This run uses the IHP SG13G2 PDK with a modified .lib file. The gates' delay, capacitance and power values were changed, so the results differ from those of the original IHP SG13G2. The other PDK files (.lef, .gds, wire RC) are unchanged.

===== config.mk =====
export PLATFORM = ihp-sg13g2
export DESIGN_NAME = cpu_cycle_sequencer
export DESIGN_NICKNAME = d
export VERILOG_FILES = /design/src/rtl/cpu_cycle_sequencer.sv
export SDC_FILE = /design/constraint.sdc
export NUM_CORES = 1
export LEC_CHECK = 0
export ABC_CLOCK_PERIOD_IN_PS = 3650
export BUFFER_PORTS_ARGS = -buffer_cell sg13g2_buf_2
export CORE_UTILIZATION = 52
export DETAILED_ROUTE_END_ITERATION = 12
export LIB_FILES = /design/modified/sg13g2_stdcell_typ_1p20V_25C.lib
export PLACE_DENSITY = 0.83
export SYNTH_ARGS = -nofsm -noshare
export SYNTH_HDL_FRONTEND = slang
export SYNTH_SLANG_ARGS = --single-unit

===== constraint.sdc =====
create_clock -name clk -period 3.65 [get_ports clk]
set_input_delay 1.095 -clock clk [delete_from_list [all_inputs] [get_ports clk]]
set_output_delay 1.095 -clock clk [all_outputs]
set_load 0.1 [all_outputs]

===== src/rtl/cpu_cycle_sequencer.sv =====
// Instruction-cycle phase sequencer: drives fe/e1/e2 strobes, multiplier launch/wait and halt.
// Optional macro SEQ_CYCLE_COUNT_EN adds a 32-bit busy-cycle counter output (cycle_count).
module cpu_cycle_sequencer #(
  parameter int MUL_LAT  = 3,
  parameter int ICOUNT_W = 16
) (
  input  logic                clk,
  input  logic                reset,
  input  logic                run,
  input  logic                step,
  input  logic [4:0]          opcode,
  input  logic                extra1,
  output logic                fe,
  output logic                e1,
  output logic                e2,
  output logic                mul_start,
  output logic                mul_busy,
  output logic                halted,
  output logic [ICOUNT_W-1:0] instr_count
`ifdef SEQ_CYCLE_COUNT_EN
  ,
  output logic [31:0]         cycle_count
`endif
);

  localparam logic [4:0] OP_STP = 5'b00000;
  localparam logic [4:0] OP_MLR = 5'b01001;
  localparam int         CNT_W  = $clog2(MUL_LAT + 1);
  localparam logic [CNT_W-1:0] WAIT_LOAD = CNT_W'((MUL_LAT > 1) ? (MUL_LAT - 2) : 0);

  typedef enum logic [2:0] {
    IDLE,
    FETCH,
    EXEC1,
    MUL_WAIT,
    EXEC2,
    HALT
  } state_t;

  state_t           state, state_next;
  logic             step_mode, step_mode_next;
  logic             retire;
  logic [CNT_W-1:0] wait_cnt;

  always_ff @(posedge clk or posedge reset) begin
    if (reset) begin
      state       <= IDLE;
      step_mode   <= 1'b0;
      wait_cnt    <= '0;
      instr_count <= '0;
    end else begin
      state     <= state_next;
      step_mode <= step_mode_next;
      // Reload on every e1 so the wait always starts from a full count.
      if (state == EXEC1)
        wait_cnt <= WAIT_LOAD;
      else if (state == MUL_WAIT && wait_cnt != '0)
        wait_cnt <= wait_cnt - 1'b1;
      if (retire)
        instr_count <= instr_count + ICOUNT_W'(1);
    end
  end

  always_comb begin
    state_next     = state;
    step_mode_next = step_mode;
    retire         = 1'b0;
    mul_start      = 1'b0;
    case (state)
      IDLE: begin
        if (run) begin
          state_next     = FETCH;
          step_mode_next = 1'b0;
        end else if (step) begin
          state_next     = FETCH;
          step_mode_next = 1'b1;
        end
      end
      FETCH: state_next = EXEC1;
      EXEC1: begin
        if (opcode == OP_STP) begin
          state_next = HALT;
        end else if (extra1) begin
          if (opcode == OP_MLR) begin
            mul_start  = 1'b1;
            state_next = (MUL_LAT > 1) ? MUL_WAIT : EXEC2;
          end else begin
            state_next = EXEC2;
          end
        end else begin
          retire = 1'b1;
        end
      end
      MUL_WAIT: begin
        if (wait_cnt == '0)
          state_next = EXEC2;
      end
      EXEC2: retire = 1'b1;
      HALT:  state_next = HALT;
      default: state_next = IDLE;
    endcase
    // A stepped instruction always returns to IDLE, even if run rose meanwhile.
    if (retire) begin
      state_next     = (run && !step_mode) ? FETCH : IDLE;
      step_mode_next = 1'b0;
    end
  end

  assign fe       = (state == FETCH);
  assign e1       = (state == EXEC1);
  assign e2       = (state == EXEC2);
  assign mul_busy = (state == MUL_WAIT);
  assign halted   = (state == HALT);

`ifdef SEQ_CYCLE_COUNT_EN
  always_ff @(posedge clk or posedge reset) begin
    if (reset)
      cycle_count <= '0;
    else if (state == FETCH || state == EXEC1 || state == MUL_WAIT || state == EXEC2)
      cycle_count <= cycle_count + 32'd1;
  end
`endif

endmodule

===== ihp-sg13g2_excerpts/config.mk =====
# From ihp-sg13g2/config.mk (excerpt)
# A value set with ?= is a default, which the design's own settings replace.
export DONT_USE_CELLS += \
sg13g2_lgcp_1 \
sg13g2_sighold \
sg13g2_slgcp_1 \
sg13g2_dfrbp_2
export IO_PLACER_V ?= Metal2
export IO_PLACER_H ?= Metal3
export MIN_ROUTING_LAYER    ?= Metal2
export MAX_ROUTING_LAYER    ?= Metal5

===== ihp-sg13g2_excerpts/tech.lef =====
# From ihp-sg13g2/lef/sg13g2_tech.lef (excerpt)
LAYER Metal1
  TYPE ROUTING ;
  DIRECTION HORIZONTAL ;
  PITCH 0.42 ;
  WIDTH 0.16 ;
END Metal1
LAYER Metal2
  TYPE ROUTING ;
  DIRECTION VERTICAL ;
  PITCH 0.48 ;
  WIDTH 0.20 ;
END Metal2
LAYER Metal3
  TYPE ROUTING ;
  DIRECTION HORIZONTAL ;
  PITCH 0.42 ;
  WIDTH 0.20 ;
END Metal3
LAYER Metal4
  TYPE ROUTING ;
  DIRECTION VERTICAL ;
  PITCH 0.48 ;
  WIDTH 0.20 ;
END Metal4
LAYER Metal5
  TYPE ROUTING ;
  DIRECTION HORIZONTAL ;
  PITCH 0.42 ;
  WIDTH 0.20 ;
END Metal5
# From ihp-sg13g2/lef/sg13g2_stdcell.lef (excerpt)
SITE CoreSite
  CLASS CORE ;
  SIZE 0.48 BY 3.78 ;
END CoreSite

===== ihp-sg13g2_excerpts/setRC.tcl =====
# From ihp-sg13g2/setRC.tcl (excerpt)
# Resistance in kohm and capacitance in pF, per um of wire. Final timing uses extracted values instead.
set_layer_rc -layer Metal2 -resistance 2.53519E-03 -capacitance 1.69121E-04
set_layer_rc -layer Metal3 -resistance 1.54329E-03 -capacitance 1.82832E-04
set_layer_rc -layer Metal4 -resistance 6.31424E-04 -capacitance 1.66454E-04
set_layer_rc -layer Metal5 -resistance 6.84051E-04 -capacitance 8.57431E-05
set_wire_rc -signal -resistance 2.07259E-03 -capacitance 1.73072E-04
set_wire_rc -clock -resistance 2.48603E-03 -capacitance 1.44812E-04

===== ihp-sg13g2_excerpts/modified/cells.lib =====
/* modified .lib: these are not the original PDK's values */
/* Excerpt of the modified library that the flow read. Cells: for some kinds of gate, the type with
   the most total area after synthesis (run 1). Some cells of the worst setup path after synthesis
   (run 1) are included. Delay tables are given for some arcs of that path, cut to the rows and
   columns near its slews and loads. The other tables are samples, cut to their first index points.
   Everything else is left out. */
/* /design/modified/sg13g2_stdcell_typ_1p20V_25C.lib (modified) */
library (sg13g2_stdcell_typ_1p20V_25C) {
  delay_model : table_lookup;
  capacitive_load_unit (1,pf);
  leakage_power_unit : "1pW";
  time_unit : "1ns";
  voltage_unit : "1V";
  nom_voltage : 1.2;
  power_lut_template (POWER_7x7ds1) {
    variable_1 : input_transition_time;
    variable_2 : total_output_net_capacitance;
  }
  lu_table_template (TIMING_DELAY_7x7ds1) {
    variable_1 : input_net_transition;
    variable_2 : total_output_net_capacitance;
  }
  power_lut_template (passive_POWER_7x1ds1) {
    variable_1 : input_transition_time;
  }
  cell (sg13g2_a21oi_1) {
    area : 9.072;
    cell_leakage_power : 135.083;
    pin (Y) {
      direction : "output";
      function : "!((A1*A2)+B1)";
      max_capacitance : 0.3;
      timing () {
        related_pin : "A1";
        timing_sense : negative_unate;
        timing_type : combinational;
        cell_rise (TIMING_DELAY_7x7ds1) {
          index_1 ("0.0186, 0.0966, 0.174");
          index_2 ("0.001, 0.0234");
          values ( \
            "0.0562922, 0.214444", \
            "0.0871774, 0.253394", \
            "0.104084, 0.286142" \
          );
        }
      }
    }
    pin (A1) {
      direction : "input";
      capacitance : 0.00274267;
    }
    pin (A2) {
      direction : "input";
      capacitance : 0.00277504;
    }
    pin (B1) {
      direction : "input";
      capacitance : 0.00261924;
    }
  }
  cell (sg13g2_and2_1) {
    area : 9.072;
    cell_leakage_power : 119.721;
    pin (X) {
      direction : "output";
      function : "(A*B)";
      max_capacitance : 0.3;
      timing () {
        related_pin : "B";
        timing_sense : positive_unate;
        timing_type : combinational;
        cell_rise (TIMING_DELAY_7x7ds1) {
          index_1 ("0.174, 0.3294, 0.6408");
          index_2 ("0.039, 0.0648, 0.108");
          values ( \
            "0.282498, 0.367911, 0.510258", \
            "0.321589, 0.406953, 0.549629", \
            "0.379781, 0.465048, 0.607088" \
          );
        }
      }
    }
    pin (A) {
      direction : "input";
      capacitance : 0.0029748;
    }
    pin (B) {
      direction : "input";
      capacitance : 0.00296726;
    }
  }
  cell (sg13g2_buf_8) {
    area : 23.5872;
    cell_leakage_power : 443.322;
    pin (X) {
      direction : "output";
      function : "A";
      max_capacitance : 2.4;
      timing () {
        related_pin : "A";
        timing_sense : positive_unate;
        timing_type : combinational;
        cell_rise (TIMING_DELAY_7x7ds1) {
          index_1 ("0.0186, 0.0966");
          index_2 ("0.001, 0.1872, 0.312");
          values ( \
            "0.0670445, 0.154453, 0.207094", \
            "0.112414, 0.201234, 0.253696" \
          );
        }
      }
    }
    pin (A) {
      direction : "input";
      capacitance : 0.0110499;
    }
  }
  cell (sg13g2_dfrbpq_1) {
    area : 48.9888;
    cell_leakage_power : 566.673;
    pin (Q) {
      direction : "output";
      function : "IQ";
      max_capacitance : 0.3;
      timing () {
        related_pin : "CLK";
        timing_sense : non_unate;
        timing_type : rising_edge;
        cell_rise (TIMING_DELAY_7x7ds1) {
          index_1 ("0.0186, 0.0966, 0.174");
          index_2 ("0.001, 0.0234, 0.039");
          values ( \
            "0.167254, 0.237065, 0.283413", \
            "0.207455, 0.277881, 0.324353", \
            "0.234921, 0.305218, 0.351678" \
          );
        }
      }
    }
    pin (CLK) {
      direction : "input";
      capacitance : 0.0025758;
      internal_power () {
        rise_power (passive_POWER_7x1ds1) {
          index_1 ("0.0186, 0.0966, 0.174");
          values ( \
            "0.00927931, 0.00895482, 0.008977" \
          );
        }
      }
    }
    pin (D) {
      direction : "input";
      capacitance : 0.00132025;
    }
    pin (RESET_B) {
      direction : "input";
      capacitance : 0.00473059;
    }
    ff (IQ,IQN) {
      clear : "RESET_B'";
      clocked_on : "CLK";
      next_state : "D";
    }
  }
  cell (sg13g2_inv_1) {
    area : 5.4432;
    cell_leakage_power : 38.432;
    pin (Y) {
      direction : "output";
      function : "!(A)";
      max_capacitance : 0.3;
      timing () {
        related_pin : "A";
        timing_sense : negative_unate;
        timing_type : combinational;
        cell_rise (TIMING_DELAY_7x7ds1) {
          index_1 ("0.0186, 0.0966, 0.174");
          index_2 ("0.001, 0.0234");
          values ( \
            "0.034343, 0.141778", \
            "0.0665218, 0.212723", \
            "0.082597, 0.26892" \
          );
        }
      }
    }
    pin (A) {
      direction : "input";
      capacitance : 0.00338359;
    }
  }
  cell (sg13g2_nand3_1) {
    area : 9.072;
    pin (Y) {
      direction : "output";
      function : "!(A*B*C)";
      max_capacitance : 0.3;
      timing () {
        related_pin : "C";
        timing_sense : negative_unate;
        timing_type : combinational;
        cell_fall (TIMING_DELAY_7x7ds1) {
          index_1 ("0.0966, 0.174, 0.3294, 0.6408");
          index_2 ("0.001, 0.0234");
          values ( \
            "0.137602, 0.371447", \
            "0.165816, 0.415304", \
            "0.204593, 0.490412", \
            "0.25519, 0.614814" \
          );
        }
      }
    }
    pin (A) {
      direction : "input";
      capacitance : 0.00336933;
    }
    pin (B) {
      direction : "input";
      capacitance : 0.0035211;
    }
    pin (C) {
      direction : "input";
      capacitance : 0.00348563;
    }
  }
  cell (sg13g2_nand4_1) {
    area : 10.8864;
    cell_leakage_power : 103.476;
    pin (Y) {
      direction : "output";
      function : "!(A*B*C*D)";
      max_capacitance : 0.3;
      internal_power () {
        related_pin : "D";
        rise_power (POWER_7x7ds1) {
          index_1 ("0.0186, 0.0966, 0.174");
          index_2 ("0.001, 0.0234, 0.039");
          values ( \
            "0.00158228, 0.00155686, 0.00155505", \
            "0.0014452, 0.00150046, 0.00146589", \
            "0.00146054, 0.00146273, 0.00147989" \
          );
        }
      }
    }
    pin (A) {
      direction : "input";
      capacitance : 0.00335911;
    }
    pin (B) {
      direction : "input";
      capacitance : 0.0035221;
    }
    pin (C) {
      direction : "input";
      capacitance : 0.00354401;
    }
    pin (D) {
      direction : "input";
      capacitance : 0.00350923;
    }
  }
  cell (sg13g2_nor2_1) {
    area : 7.2576;
    cell_leakage_power : 72.9727;
    pin (Y) {
      direction : "output";
      function : "!(A+B)";
      max_capacitance : 0.3;
    }
    pin (A) {
      direction : "input";
      capacitance : 0.00389207;
    }
    pin (B) {
      direction : "input";
      capacitance : 0.0037364;
    }
  }
  cell (sg13g2_nor3_1) {
    area : 9.072;
    pin (Y) {
      direction : "output";
      function : "!(A+B+C)";
      max_capacitance : 0.3;
      timing () {
        related_pin : "A";
        timing_sense : negative_unate;
        timing_type : combinational;
        cell_rise (TIMING_DELAY_7x7ds1) {
          index_1 ("0.0186, 0.0966, 0.174");
          index_2 ("0.001, 0.0234, 0.039");
          values ( \
            "0.1282, 0.460255, 0.688277", \
            "0.170908, 0.505983, 0.73472", \
            "0.196845, 0.542221, 0.771315" \
          );
        }
      }
      timing () {
        related_pin : "C";
        timing_sense : negative_unate;
        timing_type : combinational;
        cell_rise (TIMING_DELAY_7x7ds1) {
          index_1 ("0.0966, 0.174, 0.3294");
          index_2 ("0.001, 0.0234");
          values ( \
            "0.13348, 0.476484", \
            "0.160984, 0.52713", \
            "0.199448, 0.62702" \
          );
        }
      }
    }
    pin (A) {
      direction : "input";
      capacitance : 0.00385405;
    }
    pin (B) {
      direction : "input";
      capacitance : 0.00386849;
    }
    pin (C) {
      direction : "input";
      capacitance : 0.00371041;
    }
  }
  cell (sg13g2_o21ai_1) {
    area : 9.072;
    cell_leakage_power : 101.312;
    pin (Y) {
      direction : "output";
      function : "!((A1+A2)*B1)";
      max_capacitance : 0.3;
      timing () {
        related_pin : "A1";
        timing_sense : negative_unate;
        timing_type : combinational;
        cell_rise (TIMING_DELAY_7x7ds1) {
          index_1 ("0.0186, 0.0966, 0.174");
          index_2 ("0.001, 0.0234");
          values ( \
            "0.0835519, 0.279534", \
            "0.119185, 0.32004", \
            "0.142355, 0.354706" \
          );
        }
      }
    }
    pin (A1) {
      direction : "input";
      capacitance : 0.0047876;
    }
    pin (A2) {
      direction : "input";
      capacitance : 0.00474365;
    }
    pin (B1) {
      direction : "input";
      capacitance : 0.00455767;
    }
  }
  cell (sg13g2_or2_2) {
    area : 10.8864;
    cell_leakage_power : 126.089;
    pin (X) {
      direction : "output";
      function : "(A+B)";
      max_capacitance : 0.6;
      timing () {
        related_pin : "A";
        timing_sense : positive_unate;
        timing_type : combinational;
        cell_rise (TIMING_DELAY_7x7ds1) {
          index_1 ("0.0186, 0.0966, 0.174");
          index_2 ("0.001, 0.0468, 0.078");
          values ( \
            "0.0725694, 0.150624, 0.198207", \
            "0.117853, 0.196745, 0.244309", \
            "0.148787, 0.230015, 0.277501" \
          );
        }
      }
    }
    pin (A) {
      direction : "input";
      capacitance : 0.00346309;
    }
    pin (B) {
      direction : "input";
      capacitance : 0.00321992;
    }
  }
  cell (sg13g2_xnor2_1) {
    area : 14.5152;
    cell_leakage_power : 120.756;
    pin (Y) {
      direction : "output";
      function : "!(A^B)";
      max_capacitance : 0.3;
      timing () {
        related_pin : "A";
        timing_sense : non_unate;
        timing_type : combinational;
        cell_rise (TIMING_DELAY_7x7ds1) {
          index_1 ("0.0186, 0.0966");
          index_2 ("0.001, 0.0234");
          values ( \
            "0.0799623, 0.27403", \
            "0.120449, 0.321317" \
          );
        }
      }
      internal_power () {
        related_pin : "B";
        rise_power (POWER_7x7ds1) {
          index_1 ("0.0186, 0.0966, 0.174");
          index_2 ("0.001, 0.0234, 0.039");
          values ( \
            "0.00517053, 0.00514904, 0.00503173", \
            "0.00495136, 0.00505383, 0.00502893", \
            "0.00495498, 0.00506289, 0.00502715" \
          );
        }
      }
    }
    pin (A) {
      direction : "input";
      capacitance : 0.00517205;
    }
    pin (B) {
      direction : "input";
      capacitance : 0.00468125;
    }
  }
}

(results with the modified .lib)
Cells and area after synthesis (run 1), for the excerpt's cell types
Cells by type: dfrbpq_1 (count 22, area of all instances 1077.8 sq um); xnor2_1 (count 15, area of all instances 217.7 sq um); nand4_1 (count 6, area of all instances 65.3 sq um); nand3_1 (count 7, area of all instances 63.5 sq um); o21ai_1 (count 7, area of all instances 63.5 sq um); nor2_1 (count 8, area of all instances 58.1 sq um); a21oi_1 (count 6, area of all instances 54.4 sq um); and2_1 (count 5, area of all instances 45.4 sq um); nor3_1 (count 5, area of all instances 45.4 sq um); inv_1 (count 5, area of all instances 27.2 sq um); buf_8 (count 1, area of all instances 23.6 sq um); or2_2 (count 1, area of all instances 10.9 sq um); other types (13) (count 23, area of all instances 257.6 sq um); total (count 111, area of all instances 2010.3 sq um).

Worst setup path after synthesis (run 1), arc by arc
Ideal clock, no wire load.

Path type: input to output. Input arrival: 1.0950 ns.

Arc by arc: nor3_1 (timing arc A to Y, edges fall to rise, input transition 0.0000 ns, load capacitance 0.0128 pF, arc delay 0.2918 ns, arrival at the output 1.3868 ns); nand3_1 (timing arc C to Y, edges rise to fall, input transition 0.3248 ns, load capacitance 0.0081 pF, arc delay 0.2936 ns, arrival at the output 1.6803 ns); nor3_1 (timing arc C to Y, edges fall to rise, input transition 0.1945 ns, load capacitance 0.0069 pF, arc delay 0.2640 ns, arrival at the output 1.9443 ns); and2_1 (timing arc B to X, edges rise to rise, input transition 0.2468 ns, load capacitance 0.1000 pF, arc delay 0.5023 ns, arrival at the output 2.4466 ns).

Arrival time: 2.4466 ns. Required time: 2.5550 ns. Setup slack: 0.1084 ns.

(results with the modified .lib)
==> summary.txt, run 1 <==
Layout
  – Area growth from synthesis to layout: 17.5%
  – Fraction of layout cells with a size suffix above 1: 0.270
  – Commonest non-fill, non-tap cell in the layout: buf_2
  – Most frequent cells in the layout: buf_2 (36), dfrbpq_1 (22), xnor2_1 (15)
  – Nets: 162
  – # diodes: 0

Die
  – Core box area: 3720 sq um
  – Die height: 97.2 um
  – I/O Pins: 32
  – # Taps: 0
  – Die width: 97.2 um
  – Total die area: 9440 sq um
  – Initial Util: 0.541
  – Row cnt: 16

GRT
  – Initial antenna violation count: 0
  – Overall global routing resource usage: 0.0575
  – Pin count of the biggest net entering global routing: 9
  – Vias in the first global route: 929
  – First-pass GRT wire length: 5.77 mm
  – GR Overflow Total: 0

CTS
  – Clock sink count: 22
  – Root Driver: buf_2
  – CTS Buffer Depth: 2
  – Total CTS buffers: 5
  – Clock-pin slew on the worst setup and hold paths: 70 ps
  – H-tree Lvls: 2
  – CTS tree: built
  – Worst skew pair latency: 250 ps

Routing
  – Antenna Nets Post-Route: 0
  – DR WL/cell: 23.0 um
  – Vias per cell: 5.91
  – DR vias: 899
  – DR DRC count: 0
  – DRT iter0 DRCs: 63
  – Drt pass-1 iters: 4
  – Post-Route WL: 3.50 mm

Placement
  – GPL Wtd Cong: 0.508
  – Final HPWL DP: 2.83 mm
  – Place WS: 111 ps
  – Port Buf Inserts: 31

Timing
  – Worst slew pin tran: 430 ps
  – Max-slew violations: 0
  – Tmin final: 3510 ps
  – Max-fanout violation count: 0
  – Setup ws final: 142 ps
  – Final hold violation count: 0
  – Max_slew headroom: 0.829
  – FMAX: 285 MHz
  – Period utilisation layout: 0.961
  – Setup_tns: 0 ps
  – RSZ-0062 raised after global routing: false
  – Final setup vio count: 0
  – Worst Skew: 5.22 ps

Critical path
  – Worst-path maximum fanout: 2
  – Worst r2r path cells: 6
  – Worst Setup End Kind: primary output
  – Crit. Startpoint: opcode[2]
  – Crit Path Category: input port to primary output
  – Worst R2R End: instr_count[13]
  – Startpoint Class: input port
  – Critical Path RT: 2550 ps
  – Arrival time at the worst endpoint: 2410 ps
  – Reg2reg start: state[2]
  – R2r setup slk: 1500 ps
  – CP endpoint: mul_start

Synthesis
  – Distinct cell type count after synthesis: 25
  – Syn avg cell area: 18.1 sq um
  – Main combinational cell family by area after synthesis: simple AND/OR/NAND/NOR gates
  – Synthesized area: 2010 sq um
  – Post-synthesis mux area share: 0
  – Post-synthesis xor/xnor area fraction: 0.123
  – Compound-Gate Fraction of Synth Area: 0.0839
  – #FFs+latches synth: 22
  – Post-synthesis simple-gate area fraction: 0.227
  – Seq/Total Area, Yosys: 0.536
  – Total of warnings raised by yosys: 1
  – Post-Syn Instances: 111
  – Net count after synthesis: 121

Pwr
  – Worst VDD drop: 1.96 mV
  – PD cells: 301 nW/um^2
  – Leakage: 0.0943 uW

Min path
  – Hold Crit Class: register to register

Run status
  – Outcome: finished, final reports clean

Flow run
  – Max-cap violation count: 0
## critical path, cell delays in order
cell and delay [ps]:
buf_2 70, nor3_1 250, nand3_1 330, nor3_2 240
and2_1 170, buf_2 260
## metal layers
| layer | wire, um | track usage | vias up |
|---|---|---|---|
| Metal5 | 7 | 0 | - |
| Metal4 | 110 | 0 | 2 |
| Metal3 | 1570 | 0.0843 | 25 |
| Metal2 | 1810 | 0.155 | 391 |
| Metal1 | - | - | 481 |
## metrics by stage
stage	total power (uW)	hold WS (ps)	util	instance area (sq um)	std cells
6_report	712	345	0.636	2360	152
5_1_grt	747	385	0.636	2360	152
4_1_cts	715	356	0.634	2360	152
3_5_place_dp	641	332	0.618	2300	145
3_3_place_gp	632	311	0.618	2300	145
2_1_floorplan	580	299	-	2010	111
## final cells by class
cell class                 count  area [sq um]
inverter                       5          27.2
clock buffer                   7          59.9
multi-input combinational     82           880
fill                         192          1350
sequential                    22          1080
timing repair buffer          36           318
## flip-flops by register name, indices dropped and copies added (netlist names)
name and cells:
wait_cnt 2, instr_count 16, state 3, step_mode 1
## worst min path at each step
stage	startpoint	to	slack [ps]	cells past startpoint
floorplan	step_mode	step_mode	300	2
global placement	step_mode	step_mode	310	2
detailed placement	instr_count[15]	instr_count[15]	330	1
CTS	instr_count[15]	instr_count[15]	360	1
global route	instr_count[3]	instr_count[3]	380	1
finish	instr_count[15]	instr_count[15]	350	1
## cell families after synthesis
kind of cell,after synthesis
and+or+nand+nor,48
DFF,22
AOI/OAI and AO/OA,17
xor gates and xnor gates,17
buffers and inverters,7
## Yosys cell counts
master | n | area [sq um]
a21o_1 | 2 | 25.4
nor3_2 | 1 | 16.3
a21oi_1 | 6 | 54.4
o21ai_1 | 7 | 63.5
and2_1 | 5 | 45.4
nand3_1 | 7 | 63.5
dfrbpq_1 | 22 | 1080
xnor2_1 | 15 | 218
a22oi_1 | 1 | 10.8
inv_1 | 5 | 27.2
a221oi_1 | 1 | 14.5
nor2b_2 | 1 | 12.7
buf_2 | 1 | 9.07
nand2b_1 | 1 | 9.07
and4_1 | 1 | 14.5
nor3_1 | 5 | 45.4
nor2_1 | 8 | 58.1
nand2_1 | 5 | 36.3
nor2b_1 | 3 | 27.2
buf_8 | 1 | 23.6
and3_1 | 3 | 38.1
xor2_1 | 2 | 29.0
nand4_1 | 6 | 65.3
nand2b_2 | 1 | 14.5
or2_2 | 1 | 10.9
## what timing repair did
action | in CTS | in global routing
hold buffers | 0 | 0
gates resized for setup | 0 | 1
endpoints found under the setup margin | 0 | 1
setup buffers | 0 | 0
## power breakdown
| part | switching, uW | total [uW] | internal [uW] |
|---|---|---|---|
| Combinational | 220 | 270 | 49.9 |
| Clock | 48.0 | 76.3 | 28.2 |
| Sequential | 37.1 | 366 | 329 |
No activity file was read; power rests on OpenSTA's default activity.
==> run 2: changes to the inputs <==
--- a/config.mk
+++ b/config.mk
@@ -6,11 +6,14 @@
 export NUM_CORES = 1
 export LEC_CHECK = 0
 export ABC_CLOCK_PERIOD_IN_PS = 3650
-export BUFFER_PORTS_ARGS = -buffer_cell sg13g2_buf_2
-export CORE_UTILIZATION = 52
+export CAP_MARGIN = 0
+export CORE_AREA = 18 18 81 84
 export DETAILED_ROUTE_END_ITERATION = 12
+export DIE_AREA = 0 0 99 102
+export DONT_BUFFER_PORTS = 1
 export LIB_FILES = /design/modified/sg13g2_stdcell_typ_1p20V_25C.lib
-export PLACE_DENSITY = 0.83
+export PLACE_DENSITY = 0.72
 export SYNTH_ARGS = -nofsm -noshare
 export SYNTH_HDL_FRONTEND = slang
 export SYNTH_SLANG_ARGS = --single-unit
+export TNS_END_PERCENT = 30
(results with the modified .lib)
==> run 2 against run 1 <==
  * Sequential power grew 24%
  * Cell count shrank 17%
  * Wire length shrank 6.1%
  * Critical path type unchanged
  * Sequential share of layout area grew 4.9 points
  * Critical endpoint unchanged
  * Maximum frequency grew 2.7%
  * Clock power shrank 2%
  * Cell area shrank 9.7%
  * Total power shrank 3.5%
  * Worst hold slack gained 12 ps
  * Global-route usage shrank 0.89 points
==> summary.txt, run 2 (synthesis gave the netlist of run 1 again) <==
Run status
  – Outcome: finished, final reports clean

Die
  – Die width: 99 um
  – Row cnt: 17
  – Total die area: 10100 sq um
  – I/O Pins: 32
  – # Taps: 0
  – Die height: 102 um
  – Core box area: 4010 sq um
  – Initial Util: 0.501

Placement
  – Placement-stage cell area: 2050 sq um
  – GPL Wtd Cong: 0.551
  – Final HPWL DP: 2.64 mm
  – Place WS: 56.4 ps
  – Port Buf Inserts: 0
  – Cells after DPL: 117

Pwr
  – PD cells: 322 nW/um^2
  – Pint: 391 uW
  – Clock Power Share: 0.109
  – Leakage: 0.129 uW
  – Part of the power in combinational logic: 0.232
  – Switching pwr: 296 uW
  – Worst VDD drop: 4.57 mV
  – Part of the power in registers: 0.659
  – Switching Share: 0.431

CTS
  – H-tree Lvls: 2
  – CTS Buffer Depth: 2
  – Worst skew pair latency: 240 ps
  – CTS tree: built
  – Hold-fix buffers, CTS: 0
  – Total CTS buffers: 5
  – Clock sink count: 22
  – Root Driver: buf_2
  – Clock-pin slew on the worst setup and hold paths: 70 ps

Critical path
  – Crit Path Category: input port to primary output
  – Startpoint Class: input port
  – Worst-path maximum fanout: 4
  – Crit path cell chain: nor3_1, nand3_1, buf_1, nor3_2, and2_1, buf_8
  – Worst r2r path cells: 5
  – Arrival time at the worst endpoint: 2320 ps
  – Slowest stage delay, CP: 330 ps
  – Worst Setup End Kind: primary output
  – Critical Path RT: 2550 ps
  – CP max-delay cell: nor3_1

Timing
  – Final setup vio count: 0
  – WHS: 357 ps
  – Tmin final: 3410 ps
  – Setup ws final: 236 ps
  – Max_slew headroom: 0.722
  – Final hold violation count: 0
  – Period utilisation layout: 0.935
  – Worst Skew: 5.98 ps
  – Max-fanout violation count: 0
  – FMAX: 293 MHz
  – Worst slew pin tran: 696 ps
  – Max-slew violations: 0
  – RSZ-0062 raised after global routing: false
  – Setup_tns: 0 ps

Min path
  – Hold depth: 2
  – Hold Crit Class: register to register

Routing
  – Post-Route WL: 3.29 mm
  – DR vias: 809
  – Antenna Nets Post-Route: 0
  – DRT iter0 DRCs: 28
  – DR DRC count: 0
  – DR WL/cell: 26.1 um
  – Drt pass-1 iters: 4
  – Vias per cell: 6.42

Layout
  – Top Registers: instr_count x16, state x3, wait_cnt x2
  – Reg with most FFs: instr_count
  – Fraction of layout cells with a size suffix above 1: 0.0873
  – Register Area: 1080 sq um
  – Max FFs per register: 16
  – Nets: 136
  – Area of the multi-input gates: 880 sq um
  – Final Instance Count excl. Fillers: 126
  – Final instance area: 2130 sq um
  – # diodes: 0
  – Most frequent cells in the layout: dfrbpq_1 (22), xnor2_1 (15), buf_1 (11)
  – Fillers: 218
  – Commonest non-fill, non-tap cell in the layout: dfrbpq_1
  – Area growth from synthesis to layout: 6.14%

GRT
  – Initial antenna violation count: 0
  – Vias in the first global route: 871
  – GR Overflow Total: 0
  – Pin count of the biggest net entering global routing: 9
  – First-pass GRT wire length: 5.36 mm
  – Overall global routing resource usage: 0.0486

Flow run
  – Max-cap violation count: 0
-- run 2: per-stage QoR --
stage               utilization  total power [uW]
CTS                       0.527               692
detailed placement        0.512               619
global route              0.532               725
global placement          0.512               611
floorplan                     -               580
finish                    0.532               687
-- run 2: area by class of cell --
class | instances | area share
clock buffers | 7 | 0.0281
inverters | 5 | 0.0128
multi-input cells | 82 | 0.412
flip-flops and latches | 22 | 0.505
repair buffers | 10 | 0.0417
-- run 2: per-layer routing --
layer / track usage / wire length (um) / vias to the layer above
Metal2: 0.122 / 1720 / 359
Metal1: - / - / 431
Metal3: 0.0766 / 1480 / 19
Metal5: 0 / 0 / -
Metal4: 0 / 84 / 0
-- run 2: repair_timing --
| action | 4_1_cts | 5_1_grt |
|---|---|---|
| setup buffers | 0 | 2 |
| endpoints found under the hold margin | 0 | 0 |
| setup endpoints to repair | 0 | 1 |
| resized for setup | 0 | 1 |
-- run 2: final timing paths --
kind                                        to           start  slack (ps)
worst max-delay path                 mul_start       opcode[2]         240
worst min-delay path                 step_mode       step_mode         360
worst max register to register  instr_count[7]  instr_count[0]        1190
worst min register to register       step_mode       step_mode         360
max in group asynchronous       instr_count[6]           reset        2060
min in group asynchronous       instr_count[3]           reset        1260
-- run 2: power by group through the flow --
| stage | logic (uW) | clock network, uW | registers [uW] |
|---|---|---|---|
| floorplan | 128 | 0 | 451 |
| finish | 160 | 74.7 | 453 |
| CTS | 159 | 78.7 | 454 |
| global placement | 155 | 0 | 456 |
| global route | 177 | 88.0 | 460 |
| detailed placement | 159 | 0 | 460 |
-- run 2: worst max-delay path: cells and delay by family --
kind | cells | cell delay [ps]
AND/OR/NAND/NOR | 4 | 910
buffers and inverters | 2 | 310
